This run uses the IHP SG13G2 PDK with a modified .lib file. The gates' delay, capacitance and power values were changed, so the results differ from those of the original IHP SG13G2. The other PDK files (.lef, .gds, wire RC) are unchanged.

==> config.mk <==
export PLATFORM = ihp-sg13g2
export DESIGN_NAME = uart_rx_ctrl_flat
export DESIGN_NICKNAME = d
export VERILOG_FILES = /design/src/rtl/uart_pkg.sv /design/src/rtl/uart_rx_ctrl_if.sv /design/src/rtl/uart_rx_edge_bit_counter.sv /design/src/rtl/uart_rx_ctrl.sv /design/src/flat_wrapper.sv
export SDC_FILE = /design/constraint.sdc
export NUM_CORES = 1
export LEC_CHECK = 0
export ABC_AREA = 1
export BUFFER_PORTS_ARGS = -buffer_cell sg13g2_buf_4
export CORE_MARGIN = 22
export CORE_UTILIZATION = 60
export CTS_BUF_LIST = sg13g2_buf_2
export CTS_CLUSTER_DIAMETER = 200
export DETAILED_ROUTE_END_ITERATION = 10
export LIB_FILES = /design/modified/sg13g2_stdcell_typ_1p20V_25C.lib
export PLACE_DENSITY = 0.83
export SLEW_MARGIN = 10
export SYNTH_ARGS = -nofsm -noshare
export SYNTH_HDL_FRONTEND = slang
export SYNTH_SLANG_ARGS = --single-unit
==> constraint.sdc <==
create_clock -name CLK -period 3.1 [get_ports CLK]
set_input_delay 0 -clock CLK [delete_from_list [all_inputs] [get_ports CLK]]
set_output_delay 0 -clock CLK [all_outputs]
set_load 0.02 [all_outputs]
==> src/rtl/uart_pkg.sv <==
// Shared UART definitions: receive FSM state encoding, data width, legal
// oversampling ratios and a small voting helper.
package uart_pkg;

    localparam int DATA_WIDTH = 8;
    localparam int PRESCALE_W = 6;

    localparam logic [PRESCALE_W-1:0] PRESCALE_8  = 6'd8;
    localparam logic [PRESCALE_W-1:0] PRESCALE_16 = 6'd16;
    localparam logic [PRESCALE_W-1:0] PRESCALE_32 = 6'd32;

    // One-hot so each state decode is a single flop compare.
    typedef enum logic [4:0] {
        RX_IDLE   = 5'b00001,
        RX_START  = 5'b00010,
        RX_DATA   = 5'b00100,
        RX_PARITY = 5'b01000,
        RX_STOP   = 5'b10000
    } rx_state_e;

    function automatic logic majority3(input logic a, input logic b, input logic c);
        return (a & b) | (a & c) | (b & c);
    endfunction

endpackage

==> src/rtl/uart_rx_ctrl_if.sv <==
// Receive-side bus: serial line and frame configuration in, decoded frame
// and status pulses out.
interface uart_rx_ctrl_if #(
    parameter int DATA_WIDTH = uart_pkg::DATA_WIDTH
);
    import uart_pkg::*;

    logic                  RX_IN;
    logic                  PAR_EN;
    logic                  PAR_TYP;
    logic [PRESCALE_W-1:0] Prescale;
    logic [DATA_WIDTH-1:0] P_DATA;
    logic                  data_valid;
    logic                  par_err;
    logic                  stp_err;
    logic                  Busy;

    modport master (
        output RX_IN, PAR_EN, PAR_TYP, Prescale,
        input  P_DATA, data_valid, par_err, stp_err, Busy
    );

    modport slave (
        input  RX_IN, PAR_EN, PAR_TYP, Prescale,
        output P_DATA, data_valid, par_err, stp_err, Busy
    );

endinterface

==> src/rtl/uart_rx_edge_bit_counter.sv <==
// Oversampling timebase for the receiver: edge counter within a bit, data bit
// counter, end-of-bit flag and the three mid-bit sample strobes.
module uart_rx_edge_bit_counter #(
    parameter int DATA_WIDTH = uart_pkg::DATA_WIDTH
) (
    input  logic                            clk,
    input  logic                            srst,
    input  logic                            i_enable,
    input  logic                            i_clear,
    input  logic                            i_bit_inc,
    input  logic [uart_pkg::PRESCALE_W-1:0] i_prescale,
    output logic                            o_bit_end,
    output logic                            o_last_bit,
    output logic [2:0]                      o_sample
);
    import uart_pkg::*;

    localparam int BIT_CNT_W = (DATA_WIDTH > 1) ? $clog2(DATA_WIDTH) : 1;

    logic [PRESCALE_W-1:0] r_edge_cnt;
    logic [BIT_CNT_W-1:0]  r_bit_cnt;
    logic [PRESCALE_W-1:0] w_half;

    assign w_half     = i_prescale >> 1;
    assign o_bit_end  = (r_edge_cnt == (i_prescale - PRESCALE_W'(1)));
    assign o_last_bit = (r_bit_cnt == BIT_CNT_W'(DATA_WIDTH - 1));

    // Strobes at half-1, half and half+1 bracket the bit centre.
    generate
        for (genvar gi = 0; gi < 3; gi++) begin : g_strobe
            localparam int OFS = gi - 1;
            assign o_sample[gi] = (int'(r_edge_cnt) == (int'(w_half) + OFS));
        end
    endgenerate

    always_ff @(posedge clk) begin
        if (srst || i_clear) begin
            r_edge_cnt <= '0;
            r_bit_cnt  <= '0;
        end else if (i_enable) begin
            if (o_bit_end) begin
                r_edge_cnt <= '0;
                if (i_bit_inc) begin
                    r_bit_cnt <= r_bit_cnt + BIT_CNT_W'(1);
                end
            end else begin
                r_edge_cnt <= r_edge_cnt + PRESCALE_W'(1);
            end
        end
    end

endmodule

==> src/rtl/uart_rx_ctrl.sv <==
// UART receive controller: start-bit qualification, majority-voted LSB-first
// data capture, optional parity check and stop-bit check.
module uart_rx_ctrl #(
    parameter int DATA_WIDTH = uart_pkg::DATA_WIDTH
) (
    input  logic          CLK,
    input  logic          RST,
    uart_rx_ctrl_if.slave rx_if
);
    import uart_pkg::*;

    rx_state_e             r_state;
    logic [PRESCALE_W-1:0] r_prescale;
    logic                  r_par_en;
    logic                  r_par_typ;
    logic                  r_frame_par_err;
    logic [2:0]            r_samples;
    logic [DATA_WIDTH-1:0] r_shift;
    logic [DATA_WIDTH-1:0] r_p_data;
    logic                  r_data_valid;
    logic                  r_par_err;
    logic                  r_stp_err;
    logic                  r_busy;

    logic                  w_in_frame;
    logic                  w_bit_end;
    logic                  w_last_bit;
    logic [2:0]            w_sample;
    logic                  w_majority;
    logic                  w_expected_par;

    assign w_in_frame     = (r_state != RX_IDLE);
    assign w_majority     = majority3(r_samples[0], r_samples[1], r_samples[2]);
    assign w_expected_par = (^r_shift) ^ r_par_typ;

    // Counter is held clear in IDLE so edge_cnt is 0 in the first START cycle.
    uart_rx_edge_bit_counter #(
        .DATA_WIDTH (DATA_WIDTH)
    ) u_edge_bit_counter (
        .clk        (CLK),
        .srst       (RST),
        .i_enable   (w_in_frame),
        .i_clear    (!w_in_frame),
        .i_bit_inc  (r_state == RX_DATA),
        .i_prescale (r_prescale),
        .o_bit_end  (w_bit_end),
        .o_last_bit (w_last_bit),
        .o_sample   (w_sample)
    );

    always_ff @(posedge CLK) begin
        if (RST) begin
            r_state         <= RX_IDLE;
            r_prescale      <= '0;
            r_par_en        <= 1'b0;
            r_par_typ       <= 1'b0;
            r_frame_par_err <= 1'b0;
            r_samples       <= '0;
            r_shift         <= '0;
            r_p_data        <= '0;
            r_data_valid    <= 1'b0;
            r_par_err       <= 1'b0;
            r_stp_err       <= 1'b0;
            r_busy          <= 1'b0;
        end else begin
            r_data_valid <= 1'b0;
            r_par_err    <= 1'b0;
            r_stp_err    <= 1'b0;

            for (int k = 0; k < 3; k++) begin
                if (w_sample[k]) begin
                    r_samples[k] <= rx_if.RX_IN;
                end
            end

            case (r_state)
                RX_IDLE: begin
                    if (!rx_if.RX_IN) begin
                        // Frame configuration is frozen for the whole frame.
                        r_state         <= RX_START;
                        r_prescale      <= rx_if.Prescale;
                        r_par_en        <= rx_if.PAR_EN;
                        r_par_typ       <= rx_if.PAR_TYP;
                        r_frame_par_err <= 1'b0;
                        r_busy          <= 1'b1;
                    end else begin
                        r_busy <= 1'b0;
                    end
                end

                RX_START: begin
                    if (w_bit_end) begin
                        if (w_majority) begin
                            r_state <= RX_IDLE;
                            r_busy  <= 1'b0;
                        end else begin
                            r_state <= RX_DATA;
                        end
                    end
                end

                RX_DATA: begin
                    if (w_bit_end) begin
                        r_shift <= {w_majority, r_shift[DATA_WIDTH-1:1]};
                        if (w_last_bit) begin
                            r_state <= r_par_en ? RX_PARITY : RX_STOP;
                        end
                    end
                end

                RX_PARITY: begin
                    if (w_bit_end) begin
                        if (w_majority != w_expected_par) begin
                            r_par_err       <= 1'b1;
                            r_frame_par_err <= 1'b1;
                        end
                        r_state <= RX_STOP;
                    end
                end

                RX_STOP: begin
                    if (w_bit_end) begin
                        r_state <= RX_IDLE;
                        r_busy  <= 1'b0;
                        if (!w_majority) begin
                            r_stp_err <= 1'b1;
                        end else if (!r_frame_par_err) begin
                            r_p_data     <= r_shift;
                            r_data_valid <= 1'b1;
                        end
                    end
                end

                default: begin
                    r_state <= RX_IDLE;
                    r_busy  <= 1'b0;
                end
            endcase
        end
    end

    assign rx_if.P_DATA     = r_p_data;
    assign rx_if.data_valid = r_data_valid;
    assign rx_if.par_err    = r_par_err;
    assign rx_if.stp_err    = r_stp_err;
    assign rx_if.Busy       = r_busy;

endmodule

==> src/flat_wrapper.sv <==
// flat-port wrapper written by rule: the top's interface ports become plain ports
module uart_rx_ctrl_flat import uart_pkg::*;
#(
    parameter int DATA_WIDTH = uart_pkg::DATA_WIDTH
)
  (CLK, RST, rx_if_RX_IN, rx_if_PAR_EN, rx_if_PAR_TYP, rx_if_Prescale, rx_if_P_DATA, rx_if_data_valid, rx_if_par_err, rx_if_stp_err, rx_if_Busy);
  uart_rx_ctrl_if #(.DATA_WIDTH(DATA_WIDTH)) rx_if_i ();
  input  logic CLK;
  input  logic RST;
  input wire logic [$bits(rx_if_i.RX_IN)-1:0] rx_if_RX_IN;
  input wire logic [$bits(rx_if_i.PAR_EN)-1:0] rx_if_PAR_EN;
  input wire logic [$bits(rx_if_i.PAR_TYP)-1:0] rx_if_PAR_TYP;
  input wire logic [$bits(rx_if_i.Prescale)-1:0] rx_if_Prescale;
  output wire logic [$bits(rx_if_i.P_DATA)-1:0] rx_if_P_DATA;
  output wire logic [$bits(rx_if_i.data_valid)-1:0] rx_if_data_valid;
  output wire logic [$bits(rx_if_i.par_err)-1:0] rx_if_par_err;
  output wire logic [$bits(rx_if_i.stp_err)-1:0] rx_if_stp_err;
  output wire logic [$bits(rx_if_i.Busy)-1:0] rx_if_Busy;
  assign rx_if_i.RX_IN = rx_if_RX_IN;
  assign rx_if_i.PAR_EN = rx_if_PAR_EN;
  assign rx_if_i.PAR_TYP = rx_if_PAR_TYP;
  assign rx_if_i.Prescale = rx_if_Prescale;
  assign rx_if_P_DATA = rx_if_i.P_DATA;
  assign rx_if_data_valid = rx_if_i.data_valid;
  assign rx_if_par_err = rx_if_i.par_err;
  assign rx_if_stp_err = rx_if_i.stp_err;
  assign rx_if_Busy = rx_if_i.Busy;
  uart_rx_ctrl #(.DATA_WIDTH(DATA_WIDTH)) u_core (.CLK(CLK), .RST(RST), .rx_if(rx_if_i));
endmodule
==> ihp-sg13g2_excerpts/config.mk <==
# Some lines of ihp-sg13g2/config.mk
# A value set with ?= is a default, which the design's own settings replace.
export DONT_USE_CELLS += \
sg13g2_lgcp_1 \
sg13g2_sighold \
sg13g2_slgcp_1 \
sg13g2_dfrbp_2
export CORE_MARGIN ?= 17.5
export PLACE_DENSITY ?= 0.65
export MIN_ROUTING_LAYER    ?= Metal2
export MAX_ROUTING_LAYER    ?= Metal5
==> ihp-sg13g2_excerpts/tech.lef <==
# Some lines of ihp-sg13g2/lef/sg13g2_tech.lef
LAYER Metal1
  TYPE ROUTING ;
  DIRECTION HORIZONTAL ;
  PITCH 0.42 ;
  WIDTH 0.16 ;
END Metal1
LAYER Metal2
  TYPE ROUTING ;
  DIRECTION VERTICAL ;
  PITCH 0.48 ;
  WIDTH 0.20 ;
END Metal2
LAYER Metal3
  TYPE ROUTING ;
  DIRECTION HORIZONTAL ;
  PITCH 0.42 ;
  WIDTH 0.20 ;
END Metal3
LAYER Metal4
  TYPE ROUTING ;
  DIRECTION VERTICAL ;
  PITCH 0.48 ;
  WIDTH 0.20 ;
END Metal4
LAYER Metal5
  TYPE ROUTING ;
  DIRECTION HORIZONTAL ;
  PITCH 0.42 ;
  WIDTH 0.20 ;
END Metal5
# Some lines of ihp-sg13g2/lef/sg13g2_stdcell.lef
SITE CoreSite
  CLASS CORE ;
  SIZE 0.48 BY 3.78 ;
END CoreSite
==> ihp-sg13g2_excerpts/setRC.tcl <==
# Some lines of ihp-sg13g2/setRC.tcl
# Resistance in kohm and capacitance in pF, per um of wire. Final timing uses extracted values instead.
set_layer_rc -layer Metal2 -resistance 2.53519E-03 -capacitance 1.69121E-04
set_layer_rc -layer Metal3 -resistance 1.54329E-03 -capacitance 1.82832E-04
set_layer_rc -layer Metal4 -resistance 6.31424E-04 -capacitance 1.66454E-04
set_layer_rc -layer Metal5 -resistance 6.84051E-04 -capacitance 8.57431E-05
set_wire_rc -signal -resistance 2.07259E-03 -capacitance 1.73072E-04
set_wire_rc -clock -resistance 2.48603E-03 -capacitance 1.44812E-04
==> ihp-sg13g2_excerpts/modified/cells.lib <==
/* modified .lib (not the original values) */
/* An excerpt, not the whole library; the values are the modified ones that the flow read. It holds,
   for a selection of cell families, the type with the most total area after synthesis of the first
   run. Some cells of the worst setup path after layout of the first run are included. Some of that
   path's arcs have their delay table, with only the index points near the path's slews and loads.
   Where several tables fit an arc's edges, the slowest sets its delay; tables that set no delay on
   this path are left out. Further tables are examples, with their first few index points only.
   Everything else is left out. */
/* /design/modified/sg13g2_stdcell_typ_1p20V_25C.lib (modified) */
library (sg13g2_stdcell_typ_1p20V_25C) {
  delay_model : table_lookup;
  capacitive_load_unit (1,pf);
  leakage_power_unit : "1pW";
  time_unit : "1ns";
  voltage_unit : "1V";
  nom_voltage : 1.2;
  power_lut_template (POWER_7x7ds1) {
    variable_1 : input_transition_time;
    variable_2 : total_output_net_capacitance;
  }
  lu_table_template (TIMING_DELAY_7x7ds1) {
    variable_1 : input_net_transition;
    variable_2 : total_output_net_capacitance;
  }
  power_lut_template (passive_POWER_7x1ds1) {
    variable_1 : input_transition_time;
  }
  cell (sg13g2_a21oi_1) {
    area : 9.072;
    cell_leakage_power : 219.796;
    pin (Y) {
      direction : "output";
      function : "!((A1*A2)+B1)";
      timing () {
        related_pin : "B1";
        timing_sense : negative_unate;
        timing_type : combinational;
        when : "(A1 * !A2)";
        cell_fall (TIMING_DELAY_7x7ds1) {
          index_1 ("0.0186, 0.0966, 0.174");
          index_2 ("0.001, 0.0234, 0.039");
          values ( \
            "0.0391795, 0.130861, 0.191981", \
            "0.0775254, 0.21212, 0.278576", \
            "0.0979306, 0.272833, 0.350745" \
          );
        }
      }
    }
    pin (A1) {
      direction : "input";
      capacitance : 0.00370712;
      rise_capacitance : 0.00367268;
      fall_capacitance : 0.00374156;
    }
    pin (A2) {
      direction : "input";
      capacitance : 0.00375087;
      rise_capacitance : 0.00380786;
      fall_capacitance : 0.00369389;
    }
    pin (B1) {
      direction : "input";
      capacitance : 0.0035403;
      rise_capacitance : 0.00362702;
      fall_capacitance : 0.00345358;
    }
  }
  cell (sg13g2_and2_1) {
    area : 9.072;
    cell_leakage_power : 191.278;
    pin (X) {
      direction : "output";
      function : "(A*B)";
      timing () {
        related_pin : "A";
        timing_sense : positive_unate;
        timing_type : combinational;
        cell_rise (TIMING_DELAY_7x7ds1) {
          index_1 ("0.0186, 0.0966, 0.174");
          index_2 ("0.001, 0.0234");
          values ( \
            "0.104087, 0.212079", \
            "0.154625, 0.264145", \
            "0.187789, 0.298606" \
          );
        }
      }
    }
    pin (A) {
      direction : "input";
      capacitance : 0.00269511;
      rise_capacitance : 0.00269703;
      fall_capacitance : 0.00269318;
    }
    pin (B) {
      direction : "input";
      capacitance : 0.00268829;
      rise_capacitance : 0.00274487;
      fall_capacitance : 0.0026317;
    }
  }
  cell (sg13g2_buf_1) {
    area : 7.2576;
    cell_leakage_power : 154.444;
    pin (X) {
      direction : "output";
      function : "A";
      timing () {
        related_pin : "A";
        timing_sense : positive_unate;
        timing_type : combinational;
        cell_fall (TIMING_DELAY_7x7ds1) {
          index_1 ("0.0186, 0.0966, 0.174, 0.3294");
          index_2 ("0.0234, 0.039, 0.0648, 0.108");
          values ( \
            "0.111128, 0.147057, 0.206173, 0.30503", \
            "0.1464, 0.182398, 0.241561, 0.34043", \
            "0.168368, 0.204478, 0.263798, 0.362628", \
            "0.200427, 0.236439, 0.295825, 0.394688" \
          );
        }
      }
    }
    pin (A) {
      direction : "input";
      capacitance : 0.00226339;
      rise_capacitance : 0.00229273;
      fall_capacitance : 0.00223405;
    }
  }
  cell (sg13g2_dfrbpq_1) {
    area : 48.9888;
    cell_leakage_power : 714.722;
    pin (Q) {
      direction : "output";
      function : "IQ";
      timing () {
        related_pin : "CLK";
        timing_sense : non_unate;
        timing_type : rising_edge;
        cell_fall (TIMING_DELAY_7x7ds1) {
          index_1 ("0.0186, 0.0966");
          index_2 ("0.001, 0.0234");
          values ( \
            "0.182056, 0.246759", \
            "0.226435, 0.291287" \
          );
        }
      }
    }
    pin (CLK) {
      direction : "input";
      capacitance : 0.00246502;
      rise_capacitance : 0.00264272;
      fall_capacitance : 0.00225769;
      internal_power () {
        rise_power (passive_POWER_7x1ds1) {
          index_1 ("0.0186, 0.0966, 0.174");
          values ( \
            "0.00950025, 0.00916803, 0.00919073" \
          );
        }
      }
    }
    pin (D) {
      direction : "input";
      capacitance : 0.00126346;
      rise_capacitance : 0.00125448;
      fall_capacitance : 0.00127245;
    }
    pin (RESET_B) {
      direction : "input";
      capacitance : 0.00452713;
      rise_capacitance : 0.00453597;
      fall_capacitance : 0.00451976;
    }
    ff (IQ,IQN) {
      clear : "RESET_B'";
      clocked_on : "CLK";
      next_state : "D";
    }
  }
  cell (sg13g2_inv_1) {
    area : 5.4432;
    cell_leakage_power : 81.2741;
    pin (Y) {
      direction : "output";
      function : "!(A)";
      timing () {
        related_pin : "A";
        timing_sense : negative_unate;
        timing_type : combinational;
        cell_rise (TIMING_DELAY_7x7ds1) {
          index_1 ("0.0186, 0.0966, 0.174");
          index_2 ("0.001, 0.0234");
          values ( \
            "0.0259115, 0.10697", \
            "0.0501901, 0.160498", \
            "0.0623187, 0.202898" \
          );
        }
      }
    }
    pin (A) {
      direction : "input";
      capacitance : 0.00326889;
      rise_capacitance : 0.00332789;
      fall_capacitance : 0.00320991;
    }
  }
  cell (sg13g2_nand2_1) {
    area : 7.2576;
    cell_leakage_power : 176.303;
    pin (Y) {
      direction : "output";
      function : "!(A*B)";
      timing () {
        related_pin : "A";
        timing_sense : negative_unate;
        timing_type : combinational;
        cell_fall (TIMING_DELAY_7x7ds1) {
          index_1 ("0.0966, 0.174, 0.3294");
          index_2 ("0.001, 0.0234, 0.039");
          values ( \
            "0.0825727, 0.258334, 0.359076", \
            "0.102605, 0.313869, 0.421496", \
            "0.130001, 0.401162, 0.527424" \
          );
        }
      }
    }
    pin (A) {
      direction : "input";
      capacitance : 0.00366513;
      rise_capacitance : 0.0037181;
      fall_capacitance : 0.00361216;
    }
    pin (B) {
      direction : "input";
      capacitance : 0.00378221;
      rise_capacitance : 0.00393196;
      fall_capacitance : 0.00363245;
    }
  }
  cell (sg13g2_nor2_1) {
    area : 7.2576;
    cell_leakage_power : 94.5328;
    pin (Y) {
      direction : "output";
      function : "!(A+B)";
    }
    pin (A) {
      direction : "input";
      capacitance : 0.00407451;
      rise_capacitance : 0.00403632;
      fall_capacitance : 0.0041127;
    }
    pin (B) {
      direction : "input";
      capacitance : 0.00391154;
      rise_capacitance : 0.00401031;
      fall_capacitance : 0.00381276;
    }
  }
  cell (sg13g2_nor2_2) {
    area : 10.8864;
    pin (Y) {
      direction : "output";
      function : "!(A+B)";
      timing () {
        related_pin : "A";
        timing_sense : negative_unate;
        timing_type : combinational;
        cell_rise (TIMING_DELAY_7x7ds1) {
          index_1 ("0.174, 0.3294, 0.6408");
          index_2 ("0.001, 0.0234");
          values ( \
            "0.11114, 0.239488", \
            "0.132076, 0.29574", \
            "0.154295, 0.377943" \
          );
        }
      }
    }
    pin (A) {
      direction : "input";
      capacitance : 0.00777645;
      rise_capacitance : 0.00771518;
      fall_capacitance : 0.00783771;
    }
    pin (B) {
      direction : "input";
      capacitance : 0.00750979;
      rise_capacitance : 0.0077065;
      fall_capacitance : 0.00731306;
    }
  }
  cell (sg13g2_o21ai_1) {
    area : 9.072;
    cell_leakage_power : 193.759;
    pin (Y) {
      direction : "output";
      function : "!((A1+A2)*B1)";
      timing () {
        related_pin : "A2";
        timing_sense : negative_unate;
        timing_type : combinational;
        cell_rise (TIMING_DELAY_7x7ds1) {
          index_1 ("0.0186, 0.0966, 0.174");
          index_2 ("0.001, 0.0234");
          values ( \
            "0.0672564, 0.248819", \
            "0.101082, 0.289791", \
            "0.124823, 0.329814" \
          );
        }
      }
      internal_power () {
        related_pin : "B1";
        rise_power (POWER_7x7ds1) {
          index_1 ("0.0186, 0.0966, 0.174");
          index_2 ("0.001, 0.0234");
          values ( \
            "0.00229577, 0.00299195", \
            "0.00208786, 0.002672", \
            "0.00228886, 0.0024759" \
          );
        }
      }
    }
    pin (A1) {
      direction : "input";
      capacitance : 0.00448416;
      rise_capacitance : 0.00460736;
      fall_capacitance : 0.00436096;
    }
    pin (A2) {
      direction : "input";
      capacitance : 0.004443;
      rise_capacitance : 0.00469163;
      fall_capacitance : 0.00419437;
    }
    pin (B1) {
      direction : "input";
      capacitance : 0.00426881;
      rise_capacitance : 0.00438849;
      fall_capacitance : 0.00414912;
    }
  }
  cell (sg13g2_or3_1) {
    area : 12.7008;
    cell_leakage_power : 274.327;
    pin (X) {
      direction : "output";
      function : "(A+B+C)";
      timing () {
        related_pin : "B";
        timing_sense : positive_unate;
        timing_type : combinational;
        cell_fall (TIMING_DELAY_7x7ds1) {
          index_1 ("0.0186, 0.0966, 0.174");
          index_2 ("0.001, 0.0234");
          values ( \
            "0.137074, 0.217311", \
            "0.167211, 0.247734", \
            "0.189571, 0.271786" \
          );
        }
      }
    }
    pin (A) {
      direction : "input";
      capacitance : 0.00358004;
      rise_capacitance : 0.00359464;
      fall_capacitance : 0.00356545;
    }
    pin (B) {
      direction : "input";
      capacitance : 0.00348813;
      rise_capacitance : 0.00353884;
      fall_capacitance : 0.00343741;
    }
    pin (C) {
      direction : "input";
      capacitance : 0.00331625;
      rise_capacitance : 0.00344916;
      fall_capacitance : 0.00318336;
    }
  }
  cell (sg13g2_tiehi) {
    area : 7.2576;
    cell_leakage_power : 67.3567;
    pin (L_HI) {
      direction : "output";
      function : "1";
    }
  }
  cell (sg13g2_xnor2_1) {
    area : 14.5152;
    cell_leakage_power : 241.511;
    pin (Y) {
      direction : "output";
      function : "!(A^B)";
      timing () {
        related_pin : "B";
        timing_sense : positive_unate;
        timing_type : combinational;
        when : "A";
        cell_rise (TIMING_DELAY_7x7ds1) {
          index_1 ("0.0186, 0.0966, 0.174, 0.3294, 0.6408");
          index_2 ("0.001, 0.0234, 0.039");
          values ( \
            "0.112319, 0.222578, 0.293212", \
            "0.165546, 0.278292, 0.349582", \
            "0.20077, 0.314992, 0.386623", \
            "0.250524, 0.368866, 0.440152", \
            "0.319815, 0.449211, 0.520801" \
          );
        }
      }
      timing () {
        related_pin : "B";
        timing_sense : non_unate;
        timing_type : combinational;
        cell_rise (TIMING_DELAY_7x7ds1) {
          index_1 ("0.0186, 0.0966, 0.174, 0.3294");
          index_2 ("0.001, 0.0234");
          values ( \
            "0.077781, 0.297347", \
            "0.124475, 0.356768", \
            "0.153759, 0.41332", \
            "0.193393, 0.512322" \
          );
        }
      }
      internal_power () {
        related_pin : "B";
        rise_power (POWER_7x7ds1) {
          index_1 ("0.0186, 0.0966, 0.174");
          index_2 ("0.001, 0.0234, 0.039");
          values ( \
            "0.0113752, 0.0113279, 0.0110698", \
            "0.010893, 0.0111184, 0.0110636", \
            "0.010901, 0.0111384, 0.0110597" \
          );
        }
      }
    }
    pin (A) {
      direction : "input";
      capacitance : 0.00708346;
      rise_capacitance : 0.00712527;
      fall_capacitance : 0.00704164;
    }
    pin (B) {
      direction : "input";
      capacitance : 0.00641127;
      rise_capacitance : 0.00643811;
      fall_capacitance : 0.00638443;
    }
  }
}
The following results are with the modified .lib, not the original.
# --- Yosys cells after proc, flatten, opt, wreduce, memory -nomap -nowiden ---
# Index checks and enable logic that the tools add are counted.
word_totals:
  register_bits: 46
  input_bits: 11
  output_inout_bits: 12
  elab_cells: 91
classes:
  n_addsub: 5
  eq_ne: 20
  n_mux: 22
  bitwise_logic: 13
  reduce_logical: 15
op_table:
  columns: ["op", "count"]
  rows:
  - ["$mux W5", 7]
  - ["$pmux W5 S5", 1]
  - ["$eq A6 B6 Y1", 3]
  - ["$reduce_and A4 Y1", 3]
  - ["$mux W1", 10]
  - ["$ne A2 B1 Y1 const B", 4]
  - ["$ne A2 B2 Y1 const B", 4]
  - ["$reduce_xor A8 Y1", 1]
  - ["$add A6 B1 Y7 const B", 1]
  - ["$eq A7 B7 Y1", 1]
  - ["$not A1 Y1", 7]
  - ["$add A5 B1 Y6 const B", 1]
  - ["$add A6 B1 Y6 const B", 1]
  - ["$mux W6", 1]
  - ["$reduce_and A6 Y1", 1]
  - ["$reduce_or A3 Y1", 2]
  - ["$sub A6 B1 Y6 const B", 1]
  - ["$eq A5 B1 Y1 const B", 1]
  - ["$eq A5 B2 Y1 const B", 1]
  - ["$eq A5 B3 Y1 const B", 1]
  - ["$eq A5 B4 Y1 const B", 1]
  - ["$eq A5 B5 Y1 const B", 1]
  - ["$ne A5 B1 Y1 const B", 1]
  - ["$pmux W1 S4", 1]
  - ["15 further kinds", 19]

# --- Depth between registers and ports, before layout ---
# Gate-level depths: netlist of the first run.
logic_depth:
  depth_word: 7
  depth_mapped: 14
  ltp_nobuf: 13

# --- Cells and area by module ---
# Synthesis of the first run repeated with hierarchy kept, for this count alone.
hier_totals:
  cells_unflattened: 356
  area_unflattened_um2: 4976.9
by_module_without_submodules:
  columns: ["module", "n_inst", "cells_per_inst", "area_each_um2", "seq_area_each_um2"]
  rows:
  - ["uart_rx_ctrl", 1, 217, 3376.6, 1812.6]
  - ["uart_rx_edge_bit_counter", 1, 139, 1600.3, 440.9]

# --- Least setup slack after synthesis of the first run ---
# OpenSTA, ideal clock, no wires.
synth_path:
  path_type: "reg2reg"
  start: "register u_core.r_prescale[1]"
  end: "register u_core.u_edge_bit_counter.r_bit_cnt[2]"
  setup_ps: 144
  arrival_ps: 2106
  required_time_ps: 2956
  slack_ps: 850
  path_stages_with_launch: 12
  n_path_buf: 1
  synth_period_minus_slack_ps: 2250
  path_cell_list: "dfrbpq_1 -> buf_8 -> nor2_2 -> nand4_1 -> xnor2_1 -> nand2_1 -> nor2_2 -> nand2_2 -> nor3_2 -> nor2_1 -> o21ai_1 -> inv_1"
synth_between:
  elab_chain_len: 3
synth_lines:
  columns: ["item", "line", "text"]
  rows:
  - ["start, declared", "uart_rx_ctrl.sv:13", "logic [PRESCALE_W-1:0] r_prescale;"]
  - ["start signal, assigned", "uart_rx_ctrl.sv:81", "r_prescale <= rx_if.Prescale;"]
  - ["$sub A6 B1 Y6", "uart_rx_edge_bit_counter.sv:25", "assign o_bit_end = (r_edge_cnt == (i_prescale - PRESCALE_W'(1)));"]
  - ["$eq A6 B6 Y1", "uart_rx_edge_bit_counter.sv:25", null]
  - ["$reduce_and A3 Y1 (no line)", null, null]
  - ["end signal, assigned", "uart_rx_edge_bit_counter.sv:44", "r_bit_cnt <= r_bit_cnt + BIT_CNT_W'(1);"]
  - ["end, declared", "uart_rx_edge_bit_counter.sv:21", "logic [BIT_CNT_W-1:0] r_bit_cnt;"]
# Every way passes these cells.
# A chain may end at the register's enable or synchronous reset.

# --- Worst setup path in the final report of the first run ---
layout_path:
  start: "register u_core.r_prescale[1]"
  end: "register u_core.r_shift[0]"
layout_between:
  elab_chain_len: 3
layout_lines:
  columns: ["item", "line", "text"]
  rows:
  - ["$sub A6 B1 Y6", "uart_rx_edge_bit_counter.sv:25", null]
  - ["$eq A6 B6 Y1", "uart_rx_edge_bit_counter.sv:25", null]
  - ["$reduce_and A2 Y1 (no line)", null, null]
  - ["end signal, assigned", "uart_rx_ctrl.sv:104", "r_shift <= {w_majority, r_shift[DATA_WIDTH-1:1]};"]
  - ["end, declared", "uart_rx_ctrl.sv:18", "logic [DATA_WIDTH-1:0] r_shift;"]
# Every way passes these cells.

# --- Cells and area after synthesis of the first run, for the excerpt's cell types ---
synth_cell_usage:
  columns: ["cell_type", "count", "total_area_um2"]
  rows:
  - ["dfrbpq_1", 46, 2253.5]
  - ["o21ai_1", 44, 399.2]
  - ["xnor2_1", 22, 319.3]
  - ["a21oi_1", 32, 290.3]
  - ["inv_1", 52, 283.0]
  - ["nand2_1", 27, 196.0]
  - ["nor2_1", 26, 188.7]
  - ["buf_1", 8, 58.1]
  - ["or3_1", 2, 25.4]
  - ["nor2_2", 2, 21.8]
  - ["and2_1", 1, 9.1]
  - ["tiehi", 1, 7.3]
  - ["other types (13)", 45, 460.9]
  - ["all cells", 308, 4512.4]

# --- Cell delays on the worst setup path of the routed design of the first run ---
# Loads are pin plus wire capacitance. Wire resistance can move a delay away from a plain table lookup.
layout_launch:
  path_type: "reg2reg"
  launch_clock_arrival_ns: 0.2603
layout_path_arcs:
  columns: ["cell_type", "pins", "edge_in_out", "wire_delay_in_ns", "input_transition_ns", "load_cap_pF", "arc_delay_ns"]
  rows:
  - ["dfrbpq_1", "CLK -> Q", "rise -> fall", 0.0000, 0.0645, 0.0076, 0.2271]
  - ["buf_1", "A -> X", "fall -> fall", 0.0000, 0.0380, 0.0507, 0.1824]
  - ["or3_1", "B -> X", "fall -> fall", 0.0006, 0.1660, 0.0184, 0.2508]
  - ["xnor2_1", "B -> Y", "fall -> rise", 0.0003, 0.0894, 0.0106, 0.2190]
  - ["xnor2_1", "B -> Y", "rise -> rise", 0.0001, 0.1981, 0.0048, 0.2279]
  - ["nand2_1", "A -> Y", "rise -> fall", 0.0000, 0.1619, 0.0207, 0.2804]
  - ["nor2_2", "A -> Y", "fall -> rise", 0.0002, 0.2399, 0.0220, 0.2543]
  - ["nand2_2", "A -> Y", "rise -> fall", 0.0002, 0.1967, 0.0278, 0.2359]
  - ["buf_1", "A -> X", "fall -> fall", 0.0002, 0.1911, 0.0419, 0.2143]
  - ["buf_1", "A -> X", "fall -> fall", 0.0001, 0.1396, 0.0418, 0.2004]
  - ["o21ai_1", "A2 -> Y", "fall -> rise", 0.0009, 0.1388, 0.0063, 0.1608]
  - ["a21oi_1", "B1 -> Y", "rise -> fall", 0.0001, 0.1274, 0.0045, 0.1091]
layout_capture:
  arrival_ns: 2.8256
  required_time_ns: 3.1991
  slack_ns: 0.3735

The following results are with the modified .lib, not the original.
==> results.cfg, run 1 <==
[run_status]
status = completed

[global_route]
globalRoutemetal4Util = 0
grt_max_degree = 9
grt_use_metal3 = 0.08917
gr-total-overflow = 0
gr-usage-metal2 = 0.1969
grt_first_pass_wirelength_mm = 13.16
grt_pass1_vias = 2149
gr-usage-all-layers = 0.06803
antenna_found_initial = 0
busiest_layer = Metal2

[placed_design]
routabilityCongestion = 0.4875
port_buffers = 22
place_ws_ns = 0.3213
placedCellCount = 376
dpl.hpwl_mm = 6.193

[worst_setup_path]
critPathSlowestCell = nand2_1
cp-end-kind = flip-flop
path_cells = buf_1 -> or3_1 -> xnor2_1 -> xnor2_1 -> nand2_1 -> nor2_2 -> nand2_2 -> buf_1 -> buf_1 -> o21ai_1 -> a21oi_1
worst_ep_arrival_time_ns = 2.83
crit_required_ns = 3.20
worst_setup_path_start_kind = flip-flop
path_class = flip-flop to flip-flop
crit_top_cell = buf_1
crit_fanout = 8
slowest_delay_ns = 0.28

[clock_network]
cts_buffer_depth = 2
htreeDepth = 3
cts_tree = built
clkTransAtPathRegs_ns = 0.07
cts_root_buffer = buf_2
numCtsBuffers = 9
cts.sinks = 46
clk_latency_ns = 0.27
cts_resized = 0

[logic_synthesis]
ys.flop_type = dfrbpq_1
synth_top_cell_by_area = dfrbpq_1
synth_top_area_share = 0.4994
synth_cell_types = 25
syn_area_per_cell_sq_um = 14.65
syn_area_sq_um = 4512
synth_seq_cells = 46
synth-seq-area-share = 0.4994
synthTopCellsByArea = dfrbpq_1, o21ai_1, xnor2_1
syn-instance-count = 308
yosysWarnings = 1

[floorplanning]
dieWidth_um = 130.7
nWellTaps = 0
die_area_sq_um = 17090
start_util = 0.6280
ioPinCount = 23
die_y_um = 130.7
core_area_sq_um = 7185
row_count = 22

[detailed_routing]
route.vias.total = 2183
wl_per_cell_um = 20.03
totalWireLength_mm = 7.971
vias_per_cell = 5.485
drcViolationCount = 0
first_iter_violations = 96
drtPass1Iterations = 4
ant_nets = 0

[min_path]
min_path_type = primary input to flip-flop

[pwr]
p_per_area_nw_per_um2 = 330.4
power_mw = 1.785
vdd_drop_max_mv = 2.207
p_leak_nw = 178.6

[sta]
maxSlewHeadroom = 0.8246
fin_setup_tns_ns = 0
timing.final.setup_violations = 0
drv_fanout = 0
final-hold-violation-count = 0
tightest_slew_ns = 0.4399
max_clock_freq_mhz = 366.8
min_period_ns = 2.726
drv_slew = 0
rsz0062_at_grt = false
fin_ws_ns = 0.3735
fin_skew_ns = 0.01353
fin_crit_sh = 0.8795

[cells_and_area]
areaGrowthSynthToFinish_pct = 19.70
fin_nets = 409
n_fill_cell = 334
antenna-diode-count = 0
final_util = 0.7518
final_cells = 398
drive_above_1_share = 0.09799

[flow_run]
max_cap_violations = 0
[worst max-delay path: cells and delay by family (launching register included)]
family / cells / cell delay [ns]
AND/OR/NAND/NOR: 4 / 1.02
buffers and inverters: 3 / 0.59
XOR/XNOR: 2 / 0.45
AO/OA/AOI/OAI: 2 / 0.27
flip-flops: 1 / 0.23
[flip-flops by register name, summed over array words and instances (netlist names)]
register                              cells
u_core.rx_if.data_valid                   1
u_core.r_shift                            8
u_core.rx_if.Busy                         1
u_core.r_prescale                         6
u_core.rx_if.par_err                      1
u_core.u_edge_bit_counter.r_edge_cnt      6
u_core.r_frame_par_err                    1
u_core.r_samples                          3
u_core.u_edge_bit_counter.r_bit_cnt       3
u_core.r_par_typ                          1
u_core.rx_if.stp_err                      1
u_core.r_state                            5
u_core.r_par_en                           1
u_core.rx_if.P_DATA                       8
[cells in the mapped netlist (2+ instances only)]
library cell / count
xnor2_1: 22
dfrbpq_1: 46
inv_1: 52
nand2_2: 2
nor2_1: 26
buf_1: 8
nor2_2: 2
a21oi_1: 32
nand4_1: 3
or2_1: 2
o21ai_1: 44
nor3_1: 10
nand3_1: 8
nor2b_1: 7
nand2_1: 27
nor4_1: 7
or3_1: 2
[cells in the final DEF (no fill, tap or decap), types with 8 or more instances in the layout]
cell type,instances
nor2_1,26
tiehi,46
a21oi_1,32
dfrbpq_1,46
nor3_1,10
xnor2_1,22
nand3_1,8
inv_1,52
o21ai_1,44
buf_2,12
buf_1,13
buf_4,22
dlygate4sd3_1,8
nand2_1,27
[cells by family (layout without fill, tap and decap cells)]
family / count (synthesis) / count (layout) / synth area share
xor+xnor: 23 / 23 / 0.07398
flops: 46 / 46 / 0.4994
other cells: 1 / 46 / 0.001608
compound gates: 77 / 77 / 0.1556
buf+inv: 62 / 107 / 0.08283
simple gates: 99 / 99 / 0.1866
[per-stage QoR]
stage | cell area, sq um | hold WS (ns)
floorplan | 4839 | 0.07352
global placement | 5147 | 0.2033
detailed placement | 5147 | 0.1997
CTS | 5362 | 0.01150
global route | 5401 | 0.003307
finish | 5401 | 0.03937
[cell type report]
type                            instances  area [sq um]  share of cell area
Clock buffer                           11         99.79             0.01847
Timing Repair Buffer                   44         553.4              0.1025
Inverter                               52         283.0             0.05240
Sequential cell                        46          2253              0.4172
Tie cell                               46         333.8             0.06181
Multi-Input combinational cell        199          1878              0.3477
[power breakdown]
group / switching, mW / internal (mW) / total (mW)
combinational: 0.397 / 0.287 / 0.684
sequential: 0.0677 / 0.803 / 0.871
clock: 0.117 / 0.113 / 0.230
total: 0.582 / 1.20 / 1.78
[layer usage]
| metal | part of all wire | routed length, um | vias to the layer above |
|---|---|---|---|
| Metal5 | 0.00063 | 5 | - |
| Metal4 | 0.065 | 519 | 2 |
| Metal3 | 0.39 | 3074 | 77 |
| Metal2 | 0.55 | 4371 | 935 |
| Metal1 | - | - | 1169 |
[worst paths after layout]
kind | from | end | slack [ns] | cells after the start
setup / recovery | u_core.r_prescale[1] | u_core.r_shift[0] | 0.37 | 11
hold reg to reg | u_core.rx_if.P_DATA[5] | u_core.rx_if.P_DATA[5] | 0.40 | 2
setup reg to reg | u_core.r_prescale[1] | u_core.r_shift[0] | 0.37 | 11
hold / removal | rx_if_Prescale[0] | u_core.r_prescale[0] | 0.04 | 3
[timing repair]
action,in CTS,in global routing
hold buffers,7,1
endpoints found under the setup margin,0,1
setup buffers,0,3
endpoints found under the hold margin,9,1
Power figures use the tool's default switching activity.
==> run 2: changes to the inputs <==
--- a/config.mk
+++ b/config.mk
@@ -8,12 +8,12 @@
 export ABC_AREA = 1
 export BUFFER_PORTS_ARGS = -buffer_cell sg13g2_buf_4
 export CORE_MARGIN = 22
-export CORE_UTILIZATION = 60
+export CORE_UTILIZATION = 54
 export CTS_BUF_LIST = sg13g2_buf_2
 export CTS_CLUSTER_DIAMETER = 200
 export DETAILED_ROUTE_END_ITERATION = 10
 export LIB_FILES = /design/modified/sg13g2_stdcell_typ_1p20V_25C.lib
-export PLACE_DENSITY = 0.83
+export PLACE_DENSITY = 0.75
 export SLEW_MARGIN = 10
 export SYNTH_ARGS = -nofsm -noshare
 export SYNTH_HDL_FRONTEND = slang
The following results are with the modified .lib, not the original.
==> run 2 against run 1 <==
Cell area rose by 0.17%. Largest cell class unchanged. Core utilization decreased by 9.8 points. Worst hold slack better by 0.052 ns. Sequential share of layout area down 0.070 points. Count of clock-buffer cells in the layout did not move. Clock power barely moved. Sequential power is essentially flat. Via count down 3.4%. Critical path type unchanged. Critical path depth did not move.
==> results.cfg, run 2 (synthesis results as in run 1) <==
[run_status]
status = completed

[clock_network]
clkTransAtPathRegs_ns = 0.08
numCtsBuffers = 9
htreeDepth = 3
cts.sinks = 46
cts_root_buffer = buf_2
clk_latency_ns = 0.27
cts_buffer_depth = 2
cts_resized = 0
cts_tree = built

[worst_setup_path]
crit_fanout = 8
reg2reg_from = u_core.r_prescale[1]
worst_setup_path_start_kind = flip-flop
path_class = flip-flop to flip-flop
cp-end-kind = flip-flop
worst_ep_arrival_time_ns = 2.91
crit_required_ns = 3.20
startpoint = u_core.r_prescale[1]

[pwr]
internal_power_mw = 1.194
p_per_area_nw_per_um2 = 325.1
p_clk_frac = 0.132
pwr-share-comb = 0.372
switching_share = 0.3213
seq_power_share = 0.496
vdd_drop_max_mv = 4.042
power_mw = 1.759
p_switching_mw = 0.5650
p_leak_nw = 256.7

[sta]
tightest_slew_ns = 0.6354
min_period_ns = 2.815
fin_crit_sh = 0.9080
max_clock_freq_mhz = 355.3
timing.final.setup_violations = 0
fin_skew_ns = 0.01372
rsz0062_at_grt = false
maxSlewHeadroom = 0.7466
fin_setup_tns_ns = 0
fin_ws_ns = 0.2852
drv_slew = 0
final-hold-violation-count = 0
drv_fanout = 0

[global_route]
gr-total-overflow = 0
antenna_found_initial = 0
grt_max_degree = 9
grt_pass1_vias = 2176
gr-usage-all-layers = 0.05870
grt_first_pass_wirelength_mm = 12.02

[cells_and_area]
final_cells = 398
antenna-diode-count = 0
fin_nets = 409
layout_commonest_cell = inv_1
n_fill_cell = 419
regArea_sq_um = 2253
final_cell_mix = inv_1, dfrbpq_1, tiehi, o21ai_1, a21oi_1
areaGrowthSynthToFinish_pct = 19.90
drive_above_1_share = 0.09799
final_util = 0.6539
multi_input_area_sq_um = 1878

[floorplanning]
dieWidth_um = 135.4
row_count = 24
die_y_um = 135.4
nWellTaps = 0
die_area_sq_um = 18340
core_area_sq_um = 8274
start_util = 0.5454
ioPinCount = 23

[min_path]
worstHoldStart = rx_if_RX_IN
min_path_type = primary input to flip-flop

[placed_design]
routabilityCongestion = 0.4680
placedCellCount = 378
port_buffers = 22
place_ws_ns = 0.4049
dpl.hpwl_mm = 5.686

[detailed_routing]
ant_nets = 0
wl_per_cell_um = 18.39
drcViolationCount = 0
totalWireLength_mm = 7.319
dr_wl_metal4_um = 215
first_iter_violations = 126
wl_metal3_mm = 2.824
drt-metal2-wl_mm = 4.279
drtPass1Iterations = 4
vias_per_cell = 5.299
route.vias.total = 2109

[flow_run]
max_cap_violations = 0
[run 2: power by group through the flow]
stage               sequential, mW  clock (mW)  combinational [mW]
finish                       0.872       0.233               0.654
global route                 0.880       0.260               0.722
CTS                          0.872       0.241               0.649
detailed placement           0.887           0               0.634
global placement             0.883           0               0.628
floorplan                    0.872           0               0.538
[run 2: path summary, 6_finish.rpt]
path / cells past startpoint / slack [ns] / endpoint
worst max-delay path: 11 / 0.29 / u_core.rx_if.P_DATA[5]
worst min-delay path: 3 / 0.09 / u_core.r_samples[1]
worst max register to register: 11 / 0.29 / u_core.rx_if.P_DATA[5]
worst min register to register: 2 / 0.41 / u_core.rx_if.P_DATA[2]
[run 2: layer usage]
layer / up-vias / share of wire / GRT usage
Metal1: 1165 / - / -
Metal2: 909 / 0.58 / 0.1616
Metal3: 35 / 0.39 / 0.08276
Metal4: 0 / 0.029 / 0.001329
Metal5: - / 0 / 0
[run 2: metrics by stage]
| stage | area [sq um] | hold slack [ns] |
|---|---|---|
| final | 5411 | 0.09178 |
| after detailed placement | 5164 | 0.2215 |
| after CTS | 5411 | 0.08395 |
| after global routing | 5411 | 0.09813 |
| after floorplan | 4839 | 0.07352 |
| after global placement | 5164 | 0.2215 |
[run 2: cell type report]
cell class / instances / area share
timing repair buffer: 44 / 0.1040
sequential: 46 / 0.4165
multi-input combinational: 199 / 0.3471
clock buffer: 11 / 0.01844
tie: 46 / 0.06170
inverter: 52 / 0.05231
[run 2: repair_timing]
item | CTS | global route
hold endpoints to repair | 11 | 0
setup buffers | 0 | 0
hold buffers | 9 | 0
[run 2: worst max-delay path: stages, from the launching register on]
cell	delay [ns]
dfrbpq_1	0.29
buf_1	0.18
nor2_1	0.13
or2_1	0.17
o21ai_1	0.13
nor2b_1	0.22
nand3_1	0.36
nor2_2	0.29
nand3_1	0.44
buf_2	0.23
buf_1	0.10
a21oi_1	0.13
==> run 3: changes to the inputs <==
--- a/config.mk
+++ b/config.mk
@@ -6,7 +6,7 @@
 export NUM_CORES = 1
 export LEC_CHECK = 0
 export ABC_AREA = 1
-export BUFFER_PORTS_ARGS = -buffer_cell sg13g2_buf_4
+export BUFFER_PORTS_ARGS = -buffer_cell sg13g2_buf_1
 export CORE_MARGIN = 22
 export CORE_UTILIZATION = 54
 export CTS_BUF_LIST = sg13g2_buf_2
@@ -18,3 +18,4 @@
 export SYNTH_ARGS = -nofsm -noshare
 export SYNTH_HDL_FRONTEND = slang
 export SYNTH_SLANG_ARGS = --single-unit
+export TNS_END_PERCENT = 50
The following results are with the modified .lib, not the original.
==> run 3 against run 2 <==
Non-clock buffer count shrank 4. Register-to-register slack gained 0.10 ns. Sequential share of layout area grew 1.6 points. Cell area shrank 3.7%. Critical path depth is the same. Routed wire length shrank 2.0%. Die area is the same. Via count shrank 1.1%. Critical path type unchanged. Critical endpoint is now u_core.u_edge_bit_counter.r_bit_cnt[2]. Highest routed layer unchanged.
==> results.cfg, run 3 (synthesis results as in run 1) <==
[pwr]
vdd_drop_max_mv = 3.204
p_per_area_nw_per_um2 = 334.3
p_leak_nw = 257.5

[clock_network]
htreeDepth = 3
cts_buffer_depth = 2
numCtsBuffers = 9
clk_latency_ns = 0.27
cts_root_buffer = buf_2
cts.sinks = 46
cts_tree = built
cts_resized = 0
clkTransAtPathRegs_ns = 0.07

[flow_run]
max_cap_violations = 0

[sta]
rsz0062_at_grt = false
final-hold-violation-count = 0
max_clock_freq_mhz = 368.4
fin_skew_ns = 0.008833
fin_crit_sh = 0.8756
fin_setup_tns_ns = 0
drv_fanout = 0
drv_slew = 0
min_period_ns = 2.714
maxSlewHeadroom = 0.7655
tightest_slew_ns = 0.5880
fin_ws_ns = 0.3856
timing.final.setup_violations = 0

[floorplanning]
core_area_sq_um = 8274
row_count = 24
die_area_sq_um = 18340
die_y_um = 135.4
dieWidth_um = 135.4
start_util = 0.5454
nWellTaps = 0
ioPinCount = 23

[worst_setup_path]
crit_required_ns = 3.24
timing.rr.end = u_core.u_edge_bit_counter.r_bit_cnt[2]
slowest_delay_ns = 0.33
rrSetupSlack_ns = 0.39
reg2reg_from = u_core.r_prescale[1]
cp-end-kind = flip-flop
path_class = flip-flop to flip-flop
crit_fanout = 8
worst_ep_arrival_time_ns = 2.86
path_cells = buf_1 -> nor2_2 -> nand4_1 -> xnor2_1 -> nand2_1 -> nor2_2 -> nand2_2 -> nor3_2 -> nor2_1 -> o21ai_1 -> inv_1
worst_setup_path_start_kind = flip-flop
crit_top_cell = nor2_2
reg2reg_depth = 11
critPathSlowestCell = nand4_1

[global_route]
grt_pass1_vias = 2012
gr-total-overflow = 0
grt_max_degree = 9
grt_first_pass_wirelength_mm = 11.76
gr-usage-all-layers = 0.05870
antenna_found_initial = 0

[cells_and_area]
design_area_sq_um = 5211
layout_commonest_cell = inv_1
antenna-diode-count = 0
final_cell_mix = inv_1, dfrbpq_1, tiehi, o21ai_1
fin_nets = 405
areaGrowthSynthToFinish_pct = 15.48
drive_above_1_share = 0.04061
final_util = 0.6298

[placed_design]
dpl.hpwl_mm = 5.536
routabilityCongestion = 0.4677
place_area_sq_um = 4981
place_ws_ns = 0.4021
port_buffers = 22

[detailed_routing]
totalWireLength_mm = 7.172
drtPass1Iterations = 4
ant_nets = 0
first_iter_violations = 147
wl_per_cell_um = 18.20
route.vias.total = 2085
vias_per_cell = 5.292
drcViolationCount = 0

[min_path]
worstHoldStart = rx_if_Prescale[2]
min_to = u_core.r_prescale[2]
min_path_type = primary input to flip-flop
hold_depth = 3

[run_status]
status = completed
==> run 3: cell count changes in the layout (fill, tap and decap cells not counted), sizes merged <==
cell | before | now
dlygate4sd3 | 9 | 8
buf | 46 | 43
==> run 3: repair_timing <==
| action | 4_1_cts | 5_1_grt |
|---|---|---|
| setup buffers | 0 | 0 |
| hold buffers | 8 | 0 |
| hold endpoints to repair | 8 | 0 |
==> run 3: cell type report <==
| cell class | count | area [sq um] |
|---|---|---|
| Clock buffer | 11 | 99.79 |
| Fill cell | 454 | 3063 |
| Inverter | 52 | 283.0 |
| Multi-Input combinational cell | 199 | 1878 |
| Sequential cell | 46 | 2253 |
| Tie cell | 46 | 333.8 |
| Timing Repair Buffer | 40 | 362.9 |
==> run 3: worst max-delay path by stage <==
stage / from / end / slack (ns)
final: u_core.r_prescale[1] / u_core.u_edge_bit_counter.r_bit_cnt[2] / 0.39
after global routing: u_core.r_prescale[1] / u_core.u_edge_bit_counter.r_bit_cnt[2] / 0.09
after CTS: u_core.r_prescale[1] / u_core.u_edge_bit_counter.r_bit_cnt[2] / 0.35
after detailed placement: u_core.r_prescale[1] / u_core.u_edge_bit_counter.r_bit_cnt[2] / 0.40
after global placement: u_core.r_prescale[1] / u_core.rx_if.P_DATA[1] / 0.48
after floorplan: u_core.r_prescale[1] / u_core.u_edge_bit_counter.r_bit_cnt[2] / 0.85
==> run 3: critical path: cells and delay by family (launching register included) <==
kind                   cells  cell delay (ns)
XOR/XNOR                   1             0.24
flip-flops                 1             0.23
buffers and inverters      2             0.23
AO/OA/AOI/OAI              1             0.15
AND/OR/NAND/NOR            7             1.74
==> run 3: per-stage QoR <==
| stage | hold WS (ns) | power (mW) | cells |
|---|---|---|---|
| after floorplan | 0.07352 | 1.410 | 353 |
| after global placement | 0.2275 | 1.497 | 375 |
| after detailed placement | 0.2359 | 1.507 | 375 |
| after CTS | 0.005975 | 1.745 | 394 |
| after global routing | 0.01742 | 1.846 | 394 |
| final | 0.02399 | 1.742 | 394 |
==> run 3: report_power, final <==
part,switching [mW],internal [mW]
combinational,0.379,0.263
sequential,0.0666,0.804
clock,0.116,0.113
==> run 3: per-layer routing <==
layer | vias up | track usage | wire [um]
Metal1 | 1157 | - | -
Metal2 | 877 | 0.1669 | 4217
Metal3 | 51 | 0.07980 | 2719
Metal5 | - | 0 | 0
Metal4 | 0 | 0 | 236
